$ cat config.mk
export PLATFORM = asap7
export DESIGN_NAME = vga_timing_flat
export DESIGN_NICKNAME = d
export VERILOG_FILES = /design/src/rtl/vga_timing.sv /design/src/rtl/vga_timing_if.sv /design/src/flat_wrapper.sv
export SDC_FILE = /design/constraint.sdc
export NUM_CORES = 1
export LEC_CHECK = 0
export BUFFER_PORTS_ARGS = -buffer_cell BUFx4_ASAP7_75t_R
export CAP_MARGIN = 10
export CORE_MARGIN = 1.5
export CORE_UTILIZATION = 42
export CORNER = TC
export DETAILED_ROUTE_END_ITERATION = 8
export PLACE_DENSITY = 0.65
export SETUP_SLACK_MARGIN = 20.0
export SLEW_MARGIN = 30
export SYNTH_ARGS = -nofsm -noshare
export SYNTH_HDL_FRONTEND = slang
export SYNTH_SLANG_ARGS = --single-unit
$ cat constraint.sdc
# times in ps, capacitances in fF
create_clock -name clk -period 480 [get_ports clk]
set_clock_uncertainty 15 [all_clocks]
set_input_delay 96 -clock clk [delete_from_list [all_inputs] [get_ports clk]]
set_output_delay 96 -clock clk [all_outputs]
set_load 2 [all_outputs]
$ cat src/rtl/vga_timing.sv
// 800x600@60 Hz VGA timing generator: free-running counters plus registered sync/blank strobes.
// Optional simulation-only range checks are enabled by defining VGA_TIMING_CHECK_EN.
package vga_pkg;
  parameter logic [10:0] HOR_BLANK_START = 11'd800;
  parameter logic [10:0] HOR_SYNC_START  = 11'd840;
  parameter logic [10:0] HOR_SYNC_END    = 11'd967;
  parameter logic [10:0] HOR_BLANK_END   = 11'd1055;
  parameter logic [10:0] HOR_TOTAL_TIME  = 11'd1056;
  parameter logic [10:0] VER_BLANK_START = 11'd600;
  parameter logic [10:0] VER_SYNC_START  = 11'd601;
  parameter logic [10:0] VER_SYNC_END    = 11'd604;
  parameter logic [10:0] VER_BLANK_END   = 11'd627;
  parameter logic [10:0] VER_TOTAL_TIME  = 11'd628;
endpackage

module vga_timing
  import vga_pkg::*;
(
  input  logic clk,
  input  logic rst,
  vga_if.out   out
);

  logic [10:0] hcount_q, hcount_d;
  logic [10:0] vcount_q, vcount_d;
  logic        hsync_q, hsync_d;
  logic        vsync_q, vsync_d;
  logic        hblnk_q, hblnk_d;
  logic        vblnk_q, vblnk_d;

  // NOTE: every variable gets a default at the top of always_comb, so no path can infer a latch.
  always_comb begin
    hcount_d = hcount_q + 11'd1;
    vcount_d = vcount_q;
    // >= rather than == so a corrupted count still returns to the legal range.
    if (hcount_q >= HOR_TOTAL_TIME - 11'd1) begin
      hcount_d = 11'd0;
      if (vcount_q >= VER_TOTAL_TIME - 11'd1) begin
        vcount_d = 11'd0;
      end else begin
        vcount_d = vcount_q + 11'd1;
      end
    end

    // Strobes decode the next counts so both land on the same edge.
    hblnk_d = (hcount_d >= HOR_BLANK_START) && (hcount_d <= HOR_BLANK_END);
    hsync_d = (hcount_d >= HOR_SYNC_START)  && (hcount_d <= HOR_SYNC_END);
    vblnk_d = (vcount_d >= VER_BLANK_START) && (vcount_d <= VER_BLANK_END);
    vsync_d = (vcount_d >= VER_SYNC_START)  && (vcount_d <= VER_SYNC_END);
  end

  // NOTE: sequential state is updated with non-blocking assignments only.
  always_ff @(posedge clk) begin
    if (rst) begin
      hcount_q <= 11'd0;
      vcount_q <= 11'd0;
      hsync_q  <= 1'b0;
      vsync_q  <= 1'b0;
      hblnk_q  <= 1'b0;
      vblnk_q  <= 1'b0;
    end else begin
      hcount_q <= hcount_d;
      vcount_q <= vcount_d;
      hsync_q  <= hsync_d;
      vsync_q  <= vsync_d;
      hblnk_q  <= hblnk_d;
      vblnk_q  <= vblnk_d;
    end
  end

  assign out.hcount = hcount_q;
  assign out.vcount = vcount_q;
  assign out.hsync  = hsync_q;
  assign out.vsync  = vsync_q;
  assign out.hblnk  = hblnk_q;
  assign out.vblnk  = vblnk_q;
  assign out.rgb    = 12'h000;

`ifdef VGA_TIMING_CHECK_EN
  always @(posedge clk) begin
    if (!rst) begin
      assert (hcount_q <= HOR_BLANK_END) else $error("hcount out of range");
      assert (vcount_q <= VER_BLANK_END) else $error("vcount out of range");
      assert (hblnk_q == ((hcount_q >= HOR_BLANK_START) && (hcount_q <= HOR_BLANK_END)))
        else $error("hblnk disagrees with hcount");
      assert (hsync_q == ((hcount_q >= HOR_SYNC_START) && (hcount_q <= HOR_SYNC_END)))
        else $error("hsync disagrees with hcount");
      assert (vblnk_q == ((vcount_q >= VER_BLANK_START) && (vcount_q <= VER_BLANK_END)))
        else $error("vblnk disagrees with vcount");
      assert (vsync_q == ((vcount_q >= VER_SYNC_START) && (vcount_q <= VER_SYNC_END)))
        else $error("vsync disagrees with vcount");
    end
  end
`else
  // Range checks compiled out; the generated logic is unchanged.
`endif

endmodule

$ cat src/rtl/vga_timing_if.sv
// Video bus carried between pipeline stages: pixel position, sync/blank strobes and colour.
interface vga_if;
  logic [10:0] hcount;
  logic [10:0] vcount;
  logic        hsync;
  logic        vsync;
  logic        hblnk;
  logic        vblnk;
  logic [11:0] rgb;

  modport out (output hcount, vcount, hsync, vsync, hblnk, vblnk, rgb);
  modport in  (input  hcount, vcount, hsync, vsync, hblnk, vblnk, rgb);
endinterface

$ cat src/flat_wrapper.sv
// flat-port wrapper written by rule: the top's interface ports become plain ports
module vga_timing_flat import vga_pkg::*;
  (clk, rst, out_hcount, out_vcount, out_hsync, out_vsync, out_hblnk, out_vblnk, out_rgb);
  vga_if out_i ();
  input  logic clk;
  input  logic rst;
  output wire logic [$bits(out_i.hcount)-1:0] out_hcount;
  output wire logic [$bits(out_i.vcount)-1:0] out_vcount;
  output wire logic [$bits(out_i.hsync)-1:0] out_hsync;
  output wire logic [$bits(out_i.vsync)-1:0] out_vsync;
  output wire logic [$bits(out_i.hblnk)-1:0] out_hblnk;
  output wire logic [$bits(out_i.vblnk)-1:0] out_vblnk;
  output wire logic [$bits(out_i.rgb)-1:0] out_rgb;
  assign out_hcount = out_i.hcount;
  assign out_vcount = out_i.vcount;
  assign out_hsync = out_i.hsync;
  assign out_vsync = out_i.vsync;
  assign out_hblnk = out_i.hblnk;
  assign out_vblnk = out_i.vblnk;
  assign out_rgb = out_i.rgb;
  vga_timing u_core (.clk(clk), .rst(rst), .out(out_i));
endmodule
---- Word-level counts from Yosys, hierarchy flattened ----
Index checks and enable logic that the tools add are counted.
cells by class
  add/sub/neg operators ................... 2
  $lt $le $gt $ge ......................... 10
  multiplexer cells ....................... 3
  reduce and logical (&&, ||, !) cells .... 4
operators with widths
  cell                                                                                    count
  11-bit by 10-bit greater-or-equal comparator with 1-bit output (second input constant)  5
  11-bit by 10-bit less-or-equal comparator with 1-bit output (second input constant)     3
  11-bit two-way mux                                                                      3
  11-bit by 1-bit adder with 11-bit output (second input constant)                        2
  11-bit greater-or-equal comparator (second input constant)                              1
  11-bit less-or-equal comparator (second input constant)                                 1
  1-bit logical AND                                                                       4
word-level totals
  bits in registers ....................... 26
  bits of input ports ..................... 2
  output and inout port bits .............. 38
  logic and storage cells ................. 25

---- Longest topological paths before layout ----
Gate-level depths: netlist of run 1.
  word-level depth ........................ 5
  gate-level depth with buffers ........... 9

---- Worst setup path before layout of run 1 ----
Ideal clock, no wire load.
  kind .................................... register -> register
  from .................................... reg u_core.hcount_q[3], in the netlist u_core.out.hcount[3]
  to ...................................... reg u_core.vblnk_q, in the netlist u_core.out.vblnk
  setup time .............................. 21.5 ps
  arrival ................................. 310.7 ps
  path slack .............................. 132.8 ps
  stages on the path, launching flop included .. 9
  path buffers ............................ 1
  period minus slack after synthesis ...... 347.2 ps
  path through ............................ DFFHQNx1 OR5x1 BUFx3 AND2x2 OR5x1 XNOR2x1 AO21x1 OR4x1 AOI221x1
on the way
  word-level cells in the longest chain between the ends .. 4
  elaborated cells between the ends (all ways) .. 5
ends and longest elaborated chain
  what                                                                                                                                           RTL line          text
  start: declaration                                                                                                                             vga_timing.sv:24  logic [10:0] hcount_q, hcount_d;
  start signal: assignment                                                                                                                       vga_timing.sv:62  hcount_q <= hcount_d;
  11-bit greater-or-equal comparator (*)                                                                                                         vga_timing.sv:36  if (hcount_q >= HOR_TOTAL_TIME - 11'd1) begin
  11-bit two-way mux (*)                                                                                                                         vga_timing.sv:36
  11-bit by 10-bit greater-or-equal comparator with 1-bit output or 11-bit by 10-bit less-or-equal comparator with 1-bit output (tied branches)  vga_timing.sv:48  vblnk_d = (vcount_d >= VER_BLANK_START) && (vcount_d <= VER_BLANK_END);
  1-bit logical AND (*)                                                                                                                          vga_timing.sv:48
  end signal: assignment                                                                                                                         vga_timing.sv:67  vblnk_q <= vblnk_d;
  end: declaration                                                                                                                               vga_timing.sv:29  logic vblnk_q, vblnk_d;
Mark *: on every way between the ends. The rest lies on a longest branch, timed or not.
A chain may end at the register's enable or synchronous reset.

---- Worst setup path after layout of run 1 ----
  from .................................... reg u_core.hcount_q[3], in the netlist u_core.out.hcount[3]
  to ...................................... reg u_core.vsync_q, in the netlist u_core.out.vsync
on the way
  word-level cells in the longest chain between the ends .. 4
  elaborated cells between the ends (all ways) .. 5
ends and longest elaborated chain
  what                                                                                                                                           RTL line          text
  11-bit greater-or-equal comparator (*)                                                                                                         vga_timing.sv:36
  11-bit two-way mux (*)                                                                                                                         vga_timing.sv:36
  11-bit by 10-bit greater-or-equal comparator with 1-bit output or 11-bit by 10-bit less-or-equal comparator with 1-bit output (tied branches)  vga_timing.sv:49  vsync_d = (vcount_d >= VER_SYNC_START) && (vcount_d <= VER_SYNC_END);
  1-bit logical AND (*)                                                                                                                          vga_timing.sv:49
  end signal: assignment                                                                                                                         vga_timing.sv:65  vsync_q <= vsync_d;
  end: declaration                                                                                                                               vga_timing.sv:27  logic vsync_q, vsync_d;
Marked as above.

==> results.tsv, run 1 <==
stage	metric	value	unit
run_status	status	finished, final reports clean	
route	Detailed Routing Iterations Pass 1	3	
placement	PortBufs	27	
global_route	vias in the first global route	1493	
die	number of I/O pins	40	
worst_setup_path	Reg-to-Reg Start	u_core.out.hcount[3]	
sta	final setup margin	81.0	ps
worst_setup_path	Critical Path Fanout Max	14	
power	Static Leak	26.6	nW
die	core area	54.3	um2
yosys	Post-Synthesis Cell Area	23.5	um2
yosys	Synth Flop Type	DFFHQNx1	
worst_setup_path	CP required	501	ps
die	starting density of the core	43.2	%
yosys	leading area contributor after synthesis	DFFHQNx1	
clock_network	H-tree depth	1	
global_route	grt total ovfl	0	
power	Logic pwr share	10.8	%
sta	Slew Limit Headroom	65.6	%
power	Internal	76.4	uW
layout	most frequent cells in the layout	INVx1 (30), BUFx4 (27), DFFHQNx1 (26)	
yosys	Synth top area share	32.3	%
placement	Placer Congestion	0.570	
worst_setup_path	Critical Path Start Type	register	
power	switching part of the total	25.9	%
power	Clock power frac	24.7	%
sta	Fmax	2510	MHz
route	post-route DRC violation count	0	
sta	Setup TNS	0	ps
clock_network	CTS Root Buffer Type	BUFx2	
yosys	top post-synthesis cells by area	DFFHQNx1 (32%), AND3x1 (6.3%), INVx1 (5.6%), NOR2x1 (5.2%), OA21x2 (5.2%)	
placement	DP HPWL	340	um
layout	nets	223	
power	Psw	26.8	uW
global_route	first-pass GRT wire length	695	um
clock_network	maximum buffer depth of the clock tree	2	
min_path	startpoint of the worst hold path	rst	
yosys	register area share after synthesis	32.3	%
die	die area	110	um2
power	part of the power in registers	64.5	%
sta	final worst path period share	83.1	%
min_path	Hold Path Class	in -> reg	
sta	Finish-stage setup viols	0	
route	Routed Wire Length	440	um
route	post-DR vias/cell	6.11	
layout	share of layout cells above drive strength 1	29.7	%
power	P per Cell Area	3920	nW/um2
layout	most common cell after layout, fill and taps aside	INVx1	
clock_network	cells resized by post-CTS repair	0	
global_route	gr usage total	4.81	%
yosys	Post-Syn Instances	201	
placement	Setup Slack @ Placement	88.7	ps
route	DRT iter0 DRCs	25	
yosys	Distinct cells, synth	38	
worst_setup_path	Worst Path Arrival	420	ps
clock_network	CTS clk-pin slew, worst paths	43	ps
clock_network	Setup Buffers After CTS	0	
clock_network	clk sinks	26	
sta	RSZ-0062 raised after global routing	false	
worst_setup_path	CP Class	reg -> reg	
layout	Layout Area Growth over Synthesis	12.0	%
power	worst vdd ir	868	uV
sta	slew at the pin closest to its max-slew limit	110	ps
layout	# diodes	0	
die	die width	10.5	um
sta	min cycle time layout	399	ps
yosys	asr flop ratio synth	0	%
die	Rows	27	
yosys	synthesis-stage register bit count	26	
worst_setup_path	Critical Path Source	u_core.out.hcount[3]	
route	antenna-violating nets left	0	
sta	Final Hold Vio Count	0	
clock_network	CTS Buf Count	3	
clock_network	CTS hold repair buffers	0	
clock_network	worst skew pair latency	50	ps
worst_setup_path	CP Capture Type	register	
run	max-cap violation count	0	
sta	Slew Viols, Final	0	
die	Die H	10.5	um
clock_network	CTS tree	done	
global_route	largest net degree at the start of global routing	15	
route	Vias	1667	
yosys	syn_area_per_cell	0.117	um2
yosys	Warnings, synthesis	1	
route	routed len/inst	1.61	um
-- worst max-delay path, cell delays in order, from the launching register on --
cell	delay, ps
DFFHQNx1	74
OR5x1	53
AOI21x1	55
OA211x2	70
AO221x1	36
AND4x2	24
OR4x1	39
AOI211x1	15
-- path summary, 6_finish.rpt --
path	slack [ps]	to	cells past startpoint
hold reg to reg	53	u_core.out.hcount[0]	1
setup / recovery	81	u_core.out.vsync	7
setup reg to reg	81	u_core.out.vsync	7
hold / removal	50	u_core.out.vcount[3]	2
-- sequential cells by signal (all words and copies together) (netlist names) --
name               count
u_core.out.vsync       1
u_core.out.vcount     11
u_core.out.vblnk       1
u_core.out.hsync       1
u_core.out.hcount     11
u_core.out.hblnk       1
-- power groups by stage --
stage | combinational [mW] | clock (mW) | sequential [mW]
finish | 0.0112 | 0.0255 | 0.0666
global route | 0.0118 | 0.0278 | 0.0667
CTS | 0.0112 | 0.0266 | 0.0666
detailed placement | 0.0112 | 0 | 0.0695
global placement | 0.0112 | 0 | 0.0696
floorplan | 0.0110 | 0 | 0.0690
-- layout make-up --
cell class / count / area (um2)
well taps: 54 / 1.57
tie cells: 12 / 0.525
multi-input cells: 121 / 12.3
fillers: 301 / 28.0
flip-flops and latches: 26 / 7.58
repair buffers: 27 / 2.76
inverters: 30 / 1.31
clock buffers: 3 / 0.219
-- cell usage after synthesis (all sizes together), types with 2 or more instances --
cell type,instances
NAND3,3
INV,30
XNOR2,2
AND2,5
OAI21,3
NAND2,12
AND3,18
AND4,5
OR4,6
OR2,7
AO21,8
OAI22,2
NOR2,14
OR3,7
OR5,2
DFFHQN,26
BUF,23
OA211,6
AOI21,2
OA21,12
-- stage by stage --
stage	hold WS, ps	cells	util, %	total power [mW]	area (um2)
3_3_place_gp	52.8	270	48.0	0.0808	26.1
5_1_grt	48.6	273	48.4	0.106	26.3
6_report	50.2	273	48.4	0.103	26.3
4_1_cts	48.0	273	48.4	0.104	26.3
3_5_place_dp	53.2	270	48.0	0.0807	26.1
2_1_floorplan	49.0	212	-	0.0800	24.0
-- per-layer routing --
layer / global-route usage (%) / wire (um) / vias to the layer above
M1: - / - / 684
M2: 10.5 / 178 / 857
M3: 9.20 / 202 / 97
M4: 1.94 / 40 / 29
M5: 1.85 / 18 / 0
M6: 0 / 0 / 0
M7: 0 / 0 / -
-- cell families after synthesis --
family | after synthesis | synth area share, %
xor+xnor | 3 | 2.11
other cells | 1 | 0.186
simple gates | 81 | 32.7
flops | 26 | 32.3
compound gates | 37 | 17.7
buf+inv | 53 | 15.0
Note: power is estimated with default switching activity, not from simulation.
==> inputs of run 2 (changes only) <==
==> constraint.sdc (replaced) <==
# times in ps, capacitances in fF
create_clock -name clk -period 410 [get_ports clk]
set_clock_uncertainty 15 [all_clocks]
set_input_delay 82 -clock clk [delete_from_list [all_inputs] [get_ports clk]]
set_output_delay 82 -clock clk [all_outputs]
set_load 2 [all_outputs]
==> results.tsv, run 2 (synthesized netlist as in run 1, its figures left out) <==
stage	metric	value	unit
run_status	status	finished, final reports clean	
clock_network	CTS tree	done	
die	number of I/O pins	40	
global_route	M4 usage	1.86	%
clock_network	CTS hold repair buffers	0	
placement	Placer Congestion	0.545	
layout	nets	228	
sta	final worst path period share	91.7	%
min_path	Hold Path Class	in -> reg	
placement	DP HPWL	356	um
worst_setup_path	Critical Path Fanout Max	8	
min_path	Hold Path Stages	2	
power	P per Cell Area	4510	nW/um2
power	Static Leak	27.7	nW
route	DRT iter0 DRCs	22	
die	core area	54.3	um2
global_route	vias in the first global route	1569	
clock_network	worst skew pair latency	50	ps
worst_setup_path	CP Class	reg -> reg	
layout	share of layout cells above drive strength 1	31.3	%
route	post-DR vias/cell	6.19	
die	Rows	27	
layout	Post-Layout Cell Count	278	
sta	Hold WS	36.5	ps
worst_setup_path	Worst Path Arrival	397	ps
sta	slew at the pin closest to its max-slew limit	84.7	ps
layout	Layout Area Growth over Synthesis	13.9	%
route	antenna-violating nets left	0	
layout	# diodes	0	
worst_setup_path	CP required	431	ps
worst_setup_path	Critical Path Start Type	register	
global_route	gr usage total	5.04	%
die	die width	10.5	um
route	routed len/inst	1.63	um
sta	Slew Viols, Final	0	
sta	Finish-stage setup viols	0	
route	post-route DRC violation count	0	
clock_network	cells resized by post-CTS repair	0	
global_route	M2 Use GR	11.3	%
clock_network	CTS Root Buffer Type	BUFx2	
clock_network	clk sinks	26	
sta	Final Hold Vio Count	0	
clock_network	Setup Buffers After CTS	0	
clock_network	H-tree depth	1	
clock_network	maximum buffer depth of the clock tree	2	
route	Detailed Routing Iterations Pass 1	2	
layout	design area	26.7	um2
power	worst vdd ir	1140	uV
sta	Setup TNS	0	ps
sta	min cycle time layout	376	ps
sta	Slew Limit Headroom	73.5	%
placement	placed cells	275	
sta	RSZ-0062 raised after global routing	false	
placement	PortBufs	27	
global_route	grt total ovfl	0	
global_route	largest net degree at the start of global routing	14	
worst_setup_path	reg2reg path depth	7	
run	max-cap violation count	0	
placement	Cell Area, Placed	26.5	um2
layout	most common cell after layout, fill and taps aside	INVx1	
die	Die H	10.5	um
clock_network	CTS clk-pin slew, worst paths	43	ps
sta	Fmax	2660	MHz
layout	most frequent cells in the layout	INVx1 (30), BUFx4 (27), DFFHQNx1 (26)	
worst_setup_path	CP Capture Type	register	
global_route	first-pass GRT wire length	723	um
die	starting density of the core	43.2	%
route	Routed Wire Length	454	um
clock_network	CTS Buf Count	3	
global_route	M3 Use GR	9.67	%
route	Vias	1722	
global_route	grt peak-use layer	M2	
die	die area	110	um2
run 2: changes by cell type in the layout (fill, tap and decap cells not counted), sizes merged:
cell,before,now
BUF,30,35
run 2: cell type report:
cell class / count / area (um2)
inverter: 30 / 1.31
timing repair buffer: 32 / 3.19
tie: 12 / 0.525
multi-input combinational: 121 / 12.3
fill: 317 / 27.6
tap: 54 / 1.57
clock buffer: 3 / 0.219
sequential: 26 / 7.58
run 2: where the power goes:
part           leakage (nW)  total [mW]  switching (mW)  internal [mW]
logic                  21.8      0.0132         0.00741        0.00574
registers              5.71      0.0780         0.00194         0.0760
clock network         0.205      0.0293          0.0216        0.00770
total                  27.7       0.120          0.0310         0.0895
run 2: final timing paths:
path,from,end,slack (ps)
max,u_core.out.hcount[3],u_core.out.vblnk,34
max reg2reg,u_core.out.hcount[3],u_core.out.vblnk,34
min,rst,u_core.out.vcount[3],37
min reg2reg,u_core.out.hcount[0],u_core.out.hcount[0],52
run 2: through the flow:
| step | utilization (%) | power, mW | worst slack [ps] |
|---|---|---|---|
| floorplan | - | 0.0936 | 62.8 |
| global placement | 48.8 | 0.0946 | 44.5 |
| detailed placement | 48.8 | 0.0946 | 41.6 |
| finish | 49.2 | 0.120 | 33.9 |
| CTS | 49.2 | 0.122 | 34.8 |
| global route | 49.2 | 0.124 | 24.7 |
run 2: critical path: stages (launching register included):
cell	delay (ps)
DFFHQNx1	73
OR5x1	77
AND2x2	34
OR5x1	49
XNOR2x1	23
AO21x1	27
OR4x1	43
AOI221x1	18
run 2: per-layer routing:
metal	up-vias	wire length, um
M4	29	36
M1	694	-
M2	897	187
M7	-	0
M6	0	0
M5	0	17
M3	102	212
